`src/rtl/view_splitter_if.sv`:
```
// rtl/view_splitter_if.sv - raster in / parallel-view out signal bundle for view_splitter
interface view_splitter_if #(
    parameter int N_VIEWS = 2,
    parameter int PIX_W   = 24
);
    logic                       de_in;
    logic                       h_sync_in;
    logic                       v_sync_in;
    logic [PIX_W-1:0]           pixel_in;
    logic                       de_out;
    logic                       h_sync_out;
    logic                       v_sync_out;
    logic [N_VIEWS*PIX_W-1:0]   pixel_out;
    logic                       line_err;

    modport master (
        output de_in, h_sync_in, v_sync_in, pixel_in,
        input  de_out, h_sync_out, v_sync_out, pixel_out, line_err
    );

    modport slave (
        input  de_in, h_sync_in, v_sync_in, pixel_in,
        output de_out, h_sync_out, v_sync_out, pixel_out, line_err
    );
endinterface

```
`src/rtl/view_splitter.sv`:
```
// rtl/view_splitter.sv - splits N side-by-side views of a raster line into column-aligned parallel pixels
module view_splitter #(
    parameter int H_ACTIVE = 128,
    parameter int N_VIEWS  = 2,
    parameter int PIX_W    = 24
) (
    input  logic            clk,
    input  logic            rst,
    view_splitter_if.slave  bus
);
    localparam int W      = H_ACTIVE / N_VIEWS;
    localparam int SEG_W  = $clog2(N_VIEWS);
    localparam int ADDR_W = (W > 1) ? $clog2(W) : 1;
    localparam logic [SEG_W-1:0]  LAST_SEG  = SEG_W'(N_VIEWS - 1);
    localparam logic [ADDR_W-1:0] LAST_ADDR = ADDR_W'(W - 1);

    generate
        if (N_VIEWS < 2 || (H_ACTIVE % N_VIEWS) != 0) begin : g_bad_params
            $error("view_splitter: N_VIEWS must be >= 2 and divide H_ACTIVE");
        end
    endgenerate

    logic [SEG_W-1:0]  seg;
    logic [ADDR_W-1:0] addr;
    logic              full;
    logic              ovf;
    logic              ignore;
    logic              in_run;
    logic              err_q;
    logic              accept;
    logic              wr_en;
    logic              rd_en;

    // ignore blocks the tail of a run that was already in progress across a reset
    assign accept = bus.de_in && !ignore && !full;
    assign wr_en  = accept && (seg != LAST_SEG);
    assign rd_en  = accept && (seg == LAST_SEG);

    always_ff @(posedge clk) begin
        if (rst) begin
            seg    <= '0;
            addr   <= '0;
            full   <= 1'b0;
            ovf    <= 1'b0;
            in_run <= 1'b0;
            ignore <= bus.de_in;
            err_q  <= 1'b0;
        end else begin
            err_q <= in_run && !bus.de_in && (ovf || !full);
            if (!bus.de_in) begin
                seg    <= '0;
                addr   <= '0;
                full   <= 1'b0;
                ovf    <= 1'b0;
                in_run <= 1'b0;
                ignore <= 1'b0;
            end else if (accept) begin
                in_run <= 1'b1;
                if (addr == LAST_ADDR) begin
                    addr <= '0;
                    if (seg == LAST_SEG) full <= 1'b1;
                    else                 seg  <= seg + 1'b1;
                end else begin
                    addr <= addr + 1'b1;
                end
            end else if (full && !ignore) begin
                ovf <= 1'b1;
            end
        end
    end

    logic [(N_VIEWS-1)*PIX_W-1:0] rd_all;

    generate
        for (genvar b = 0; b < N_VIEWS - 1; b++) begin : g_bank
            logic [PIX_W-1:0] mem [W];
            logic [PIX_W-1:0] rd;
            always_ff @(posedge clk) begin
                if (wr_en && seg == SEG_W'(b)) mem[addr] <= bus.pixel_in;
                if (rd_en) rd <= mem[addr];
            end
            assign rd_all[b*PIX_W +: PIX_W] = rd;
        end
    endgenerate

    logic                     vld_d1;
    logic [PIX_W-1:0]         pix_d1;
    logic                     de_q;
    logic [N_VIEWS*PIX_W-1:0] pixel_q;
    logic [1:0]               hs_d;
    logic [1:0]               vs_d;

    // the live pixel is the last view, so it is delayed alongside the bank read
    always_ff @(posedge clk) begin
        if (rst) begin
            vld_d1  <= 1'b0;
            pix_d1  <= '0;
            de_q    <= 1'b0;
            pixel_q <= '0;
            hs_d    <= '0;
            vs_d    <= '0;
        end else begin
            vld_d1 <= rd_en;
            if (rd_en) pix_d1 <= bus.pixel_in;
            de_q <= vld_d1;
            if (vld_d1) pixel_q <= {pix_d1, rd_all};
            hs_d <= {hs_d[0], bus.h_sync_in};
            vs_d <= {vs_d[0], bus.v_sync_in};
        end
    end

    assign bus.de_out     = de_q;
    assign bus.pixel_out  = pixel_q;
    assign bus.h_sync_out = hs_d[1];
    assign bus.v_sync_out = vs_d[1];
    assign bus.line_err   = err_q;
endmodule

```
`src/flat_wrapper.sv`:
```
// flat-port wrapper written by rule: the top's interface ports become plain ports
module view_splitter_flat 
#(
    parameter int H_ACTIVE = 128,
    parameter int N_VIEWS  = 2,
    parameter int PIX_W    = 24
)
  (clk, rst, bus_de_in, bus_h_sync_in, bus_v_sync_in, bus_pixel_in, bus_de_out, bus_h_sync_out, bus_v_sync_out, bus_pixel_out, bus_line_err);
  view_splitter_if #(.N_VIEWS(N_VIEWS), .PIX_W(PIX_W)) bus_i ();
  input  logic clk;
  input  logic rst;
  input wire logic [$bits(bus_i.de_in)-1:0] bus_de_in;
  input wire logic [$bits(bus_i.h_sync_in)-1:0] bus_h_sync_in;
  input wire logic [$bits(bus_i.v_sync_in)-1:0] bus_v_sync_in;
  input wire logic [$bits(bus_i.pixel_in)-1:0] bus_pixel_in;
  output wire logic [$bits(bus_i.de_out)-1:0] bus_de_out;
  output wire logic [$bits(bus_i.h_sync_out)-1:0] bus_h_sync_out;
  output wire logic [$bits(bus_i.v_sync_out)-1:0] bus_v_sync_out;
  output wire logic [$bits(bus_i.pixel_out)-1:0] bus_pixel_out;
  output wire logic [$bits(bus_i.line_err)-1:0] bus_line_err;
  assign bus_i.de_in = bus_de_in;
  assign bus_i.h_sync_in = bus_h_sync_in;
  assign bus_i.v_sync_in = bus_v_sync_in;
  assign bus_i.pixel_in = bus_pixel_in;
  assign bus_de_out = bus_i.de_out;
  assign bus_h_sync_out = bus_i.h_sync_out;
  assign bus_v_sync_out = bus_i.v_sync_out;
  assign bus_pixel_out = bus_i.pixel_out;
  assign bus_line_err = bus_i.line_err;
  view_splitter #(.H_ACTIVE(H_ACTIVE), .N_VIEWS(N_VIEWS), .PIX_W(PIX_W)) u_core (.clk(clk), .rst(rst), .bus(bus_i));
endmodule
```
`config.mk`:
```
export PLATFORM = asap7
export DESIGN_NAME = view_splitter_flat
export DESIGN_NICKNAME = d
export VERILOG_FILES = /design/src/rtl/view_splitter_if.sv /design/src/rtl/view_splitter.sv /design/src/flat_wrapper.sv
export SDC_FILE = /design/constraint.sdc
export NUM_CORES = 2
export LEC_CHECK = 0
export BUFFER_PORTS_ARGS = -buffer_cell BUFx2_ASAP7_75t_R
export CAP_MARGIN = 20
export CORE_MARGIN = 1
export CORE_UTILIZATION = 35
export CORNER = WC
export DETAILED_ROUTE_END_ITERATION = 6
export GPL_TIMING_DRIVEN = 0
export SYNTH_ARGS = -nofsm -noshare
export SYNTH_HDL_FRONTEND = slang
export SYNTH_SLANG_ARGS = --single-unit
export TNS_END_PERCENT = 100
```
`constraint.sdc`:
```
# times in ps, capacitances in fF
create_clock -name clk -period 597 [get_ports clk]
set_clock_uncertainty 20 [all_clocks]
set_input_delay 59.7 -clock clk [delete_from_list [all_inputs] [get_ports clk]]
set_output_delay 59.7 -clock clk [all_outputs]
set_load 1 [all_outputs]
```
* Yosys cells after proc, flatten, opt, wreduce, memory -nomap -nowiden
Memory sizes are Yosys's and may differ from the RTL's. A register that Yosys moved wholly into a read port is not among the register bits.
Index checks and enable logic that the tools add are counted.
** Storage, ports and cells
- Logic and storage cells :: 43
- Memories :: 1
- Bits in writable memories :: 1536
- Bits in registers :: 90
- Input port bits :: 29
** Cells by class
- Multiplexer cells :: 6
- Reductions and logical operators :: 16
- Eq/ne operators :: 2
- $add $sub $neg :: 2
- Bitwise gates (word level) :: 3
** Memory list
- u_core.g_bank[0].mem :: depth 64, width 24, read ports 1, clocked after memory_dff 1, wr ports 1, line view_splitter.sv:76 : logic [PIX_W-1:0] mem [W];
** Operators with widths (number)
- logical AND 1 bit :: 8
- adder 6 x 1 -> 6 bit, second input constant :: 1
- == test 6 bit, second input constant :: 1
- 2-to-1 mux 6 bit :: 1
- 2-to-1 mux 1 bit :: 5
- AND reduction 2 bit :: 2
- logical NOT 1 bit :: 3
- NOT 1 bit :: 3
- AND reduction 3 bit :: 1
- inequality test 2 bit, second input constant :: 1
- OR reduction 2 bit :: 1
- adder 1 bit, second input constant :: 1
- logical OR 1 bit :: 1

* Logic depth before layout (Yosys ltp)
- Depth after elaboration :: 7
- Depth in mapped cells :: 10
- Gate-level depth less buffers :: 6

* Worst setup path before layout
No wires, ideal clock.
- Kind :: register to register
- Start point :: register u_core.full
- End point :: memory u_core.g_bank[0].mem[35][10]
- Arrival :: 461.3 ps
- Setup slack :: 87.4 ps
- Setup time :: 28.3 ps
- Cell stages (with the launch flop) :: 9
- Cells stage by stage :: DFFHQNx1 NAND3x1 NOR2x1 AND4x1 BUFx3 NAND2x1 BUFx3 BUFx2 OA21x2
** Between the ends
- Longest elaborated chain between the ends :: 6
** Ends and longest elaborated chain
- start, declared :: line view_splitter.sv:25 : logic full;
- start signal, assigned :: line view_splitter.sv:43 : full <= 1'b0;
- start signal, assigned :: line view_splitter.sv:53 : full <= 1'b0;
- start signal, assigned :: line view_splitter.sv:61 : if (seg == LAST_SEG) full <= 1'b1;
- logical NOT 1 bit :: line view_splitter.sv:35 : assign accept = bus.de_in && !ignore && !full;
- logical AND 1 bit :: line view_splitter.sv:35
- logical AND 1 bit :: line view_splitter.sv:36 : assign wr_en = accept && (seg != LAST_SEG);
- logical AND 1 bit :: line view_splitter.sv:79 : if (wr_en && seg == SEG_W'(b)) mem[addr] <= bus.pixel_in;
- 2-to-1 mux 1 bit :: line view_splitter.sv:79
- 2-to-1 mux 1 bit (implied by the code) :: line view_splitter.sv:79
- end, declared :: line view_splitter.sv:76
No other way between the ends.

==> flow_results.org <==
** Die
- The die is between 50 and 60 um tall.
- Core outline area :: roughly 3200 sq um
- After floorplanning, the core was divided into about 210 placement rows.
- The die covers about 3400 sq um.
- For this configuration, the core starts out at a cell density of around a third.
- Number of ports placed on the die boundary :: 81
- Width of the die :: 58.24 um

** Global route
- Entering global routing, the biggest net connects 23 pins.
- Aggregate global routing overflow :: 0
- All-Layer GR Usage :: between 10% and 20%
- The number of global-route vias before repair is roughly 73k.
- The first global-routing pass estimated 67.54 mm of wire.

** Status
- Violations in the final reports :: setup timing
- The flow ran to the end, but the final reports show violations.

** Place
- The congestion estimate from routability-driven global placement came to between 0.7 and 0.8.
- PortBufs :: 56
- HPWL Detailed :: approximately 38 mm
- Summing all placed instances gives a cell area of around 1100 sq um.

** Timing
- Setup repair after global routing could not meet its margin everywhere.
- Once routing completed, OpenROAD measured the worst setup slack at -43.16 ps.
- Final Hold Viols :: 0
- Dividing the final minimum period by the clock period gives 107.2%.
- Static timing analysis puts the maximum clock frequency at 1562 MHz.
- Final-report max-slew violation count :: 0
- Setup violations remaining at the end of the flow were counted as 407.
- At the pin with the least slew margin, the transition time is between 200 and 250 ps.
- Slew HR :: between 20 and 25%
- Total negative slack for setup checks :: -3248 ps
- Minimum period implied by the final worst setup slack :: around 640 ps

** Worst setup path
- Required time at the worst-slack endpoint :: between 700 and 800 ps
- STA classifies the critical path startpoint as a flop.
- The worst setup path is of the reg2reg kind.
- Along the worst path, the maximum fanout reaches 10.
- The worst setup path is captured at a flop.
- At the worst endpoint, the arrival time is about 750 ps.

** Route
- Summing over every cut layer, the via total after detailed routing is between 90k and 100k.
- Number of design rule violations left after detail routing :: 0
- The count of nets left with antenna violations once routing finished came out at 0.
- Vias per cell :: approximately 10
- Summed over all layers, the routed wires come to between 50 and 60 mm.
- Detailed Route Iter0 Violations :: between 2k and 3k
- The first TritonRoute pass finished after 6 iterations.
- After detailed routing, the average wire length per cell comes to roughly 5.7 um.

** Synthesis
- Number of nets produced by synthesis :: 8599
- Synthesized netlist cell count :: between 8k and 9k
- FFs w/ async S/R, synth :: 0%
- Flip-flop and latch count after synthesis :: 1650
- Post-Synthesis Cell Area :: 1107 sq um
- Library cell with the largest summed area after synthesis :: DFFHQNx1
- Top cell types by occurrence after synthesis :: 1718 x NAND2x1, 1650 x DFFHQNx1, 1449 x OA21x2
- Top cells by area in the synthesized netlist :: DFFHQNx1 43%, NAND2x1 14%, OA21x2 13%
- Dominant cell by count in the synthesized netlist :: NAND2x1
- For this run, the number of Yosys warnings is 1.
- Leading register cell type out of synthesis :: DFFHQNx1
- Synthesized area divided by synthesized cell count :: 0.1292 sq um
- Distinct cells, synth :: 35
- For this run, the register share of the synthesized area comes to around 43%.
- The synthesized design devotes to its leading area cell type 43.46% of total area.

** Finish
- In the final layout, the share of cells above drive strength 1 is 42.42%.
- Synth-to-Final Area Change :: 9.798%
- Number of filler instances in the final layout :: approximately 15k
- Once layout is done, the placed cells without fillers occupy approximately 1200 sq um.
- The repair_antennas step left the layout with diodes totalling 0.
- For this run, the post-layout net count is roughly 8.9k.

** Power and ir drop
- Net switching is around a quarter of the power.
- Net switching power :: 0.001349 W
- The share of total power dissipated in sequential elements is a little under half.
- In this run, the combinational gates consume a little under a tenth of the power.
- IR drop worst, VDD :: 3.425 mV
- The internal power of the cells totals about 0.0043 W.
- For this design the ratio of total power to cell area is approximately 4600 nW/um^2.
- The analysis attributes to cell leakage a power of 18470 nW.
- Clock power share :: between 40% and 50%

** Clock network
- Number of buffers on the longest clock path :: 3
- Clock slew at the register clock pins of the worst setup and hold paths :: roughly 24 ps
- CTS placed an instance of BUFx16f at the clock tree root.
- Clock latency reported for the late side of the worst-skew pair :: ~160 ps
- The clock tree synthesis step divided the H-tree into 3 levels.
- Sinks on the clock net :: 1650
- The number of clock buffers added by TritonCTS is 96.
- TritonCTS built the clock tree.

** Run
- Max-cap violations :: 0

** Min path
- In this run the worst hold path is classified as in2reg.
==> placed cells by master, fill, tap and decap left out, types with 107 or more instances in the layout <==
cell type and n:
DFFHQNx1 1650, OA21x2 1449, AND2x2 354, AO21x1 734, OA211x2 523, OR3x1 152, BUFx2 676, BUFx4f 122
NAND2x1 1700, INVx1 529, BUFx3 187, NOR2x1 107
==> critical path, stage by stage (launching register included) <==
cell	delay [ps]
DFFHQNx1	91
INVx1	37
AND2x2	56
BUFx2	80
BUFx6f	68
AO22x1	54
OR3x1	66
AOI21x1	59
OA31x2	60
==> power by group through the flow <==
stage / sequential, W / clock (W) / combinational [W]
2_1_floorplan: 0.00275 / 0 / 0.000273
3_3_place_gp: 0.00275 / 0 / 0.000435
3_5_place_dp: 0.00275 / 0 / 0.000436
4_1_cts: 0.00267 / 0.00243 / 0.000457
5_1_grt: 0.00267 / 0.00250 / 0.000499
6_report: 0.00267 / 0.00247 / 0.000513
==> final timing paths <==
path                                                  start                               endpoint  slack [ps]  cells past startpoint
worst max-delay path            u_core.addr[1]$_SDFFE_PP0P_       u_core.g_bank[0].rd[1]$_DFFE_PP_         -43                      8
worst min-delay path                       bus_pixel_in[11]  u_core.g_bank[0].mem[4][11]$_DFFE_PP_          19                      2
worst max register to register  u_core.addr[1]$_SDFFE_PP0P_       u_core.g_bank[0].rd[1]$_DFFE_PP_         -43                      8
worst min register to register    u_core.vs_d[0]$_SDFF_PP0_              u_core.vs_d[1]$_SDFF_PP0_          43                      1
==> area by class of cell <==
type / count / area [sq um] / area share, %
plain buffers: 923 / 89.49 / 7.362
well taps: 626 / 18.25 / 1.502
flip-flops and latches: 1650 / 481.1 / 39.58
multi-input cells: 5463 / 534.6 / 43.98
inverters: 533 / 23.40 / 1.925
repair buffers: 187 / 15.48 / 1.274
clock buffers: 145 / 49.30 / 4.055
clock inverters: 26 / 3.864 / 0.3179
==> flip-flops by register name, indices dropped and copies added (netlist names) <==
| register | flops |
|---|---|
| u_core.g_bank.mem | 1536 |
| u_core.bus.pixel_out | 48 |
| u_core.g_bank.rd | 24 |
| u_core.pix_d1 | 24 |
| u_core.addr | 6 |
| u_core.hs_d | 2 |
| u_core.vs_d | 2 |
| u_core.bus.de_out | 1 |
| u_core.bus.line_err | 1 |
| u_core.full | 1 |
| u_core.ignore | 1 |
| u_core.in_run | 1 |
| u_core.ovf | 1 |
| u_core.seg | 1 |
| u_core.vld_d1 | 1 |
==> layer usage <==
metal | wire (um) | global-route usage (%) | vias to the layer above
M2 | 15350 | 34.84 | 52800
M4 | 11540 | 14.15 | 2393
M1 | - | - | 29100
M7 | 76 | 0.05169 | -
M6 | 463 | 0.2763 | 18
M5 | 4082 | 8.060 | 369
M3 | 23240 | 33.57 | 11460
==> kinds of logic after synthesis <==
family	after synthesis	share of synthesized area (%)
AO/OA/AOI/OAI	3013	28.64
AND/OR/NAND/NOR	2448	19.42
flip-flops	1650	43.46
buffers and inverters	1457	8.454
XOR/XNOR	2	0.02897
==> stage by stage <==
stage	setup WS [ps]	util, %	power [W]	cells	hold WS (ps)
4_1_cts	-34.10	37.95	0.005552	9511	0.03347
5_1_grt	-23.73	38.50	0.005672	9553	8.157
6_report	-43.16	38.50	0.005649	9553	19.35
3_3_place_gp	-134.4	35.78	0.003188	9252	48.10
2_1_floorplan	87.35	-	0.003023	8570	44.67
3_5_place_dp	-138.6	35.78	0.003189	9252	48.47
==> timing repair <==
item / CTS / global route
hold buffers: 74 / 0
setup endpoints to repair: 1468 / 820
resized for setup: 433 / 496
pin swaps: 17 / 43
gates cloned: 0 / 11
setup buffers: 14 / 32
hold endpoints to repair: 335 / 0
(Power assumes the default switching activity.)
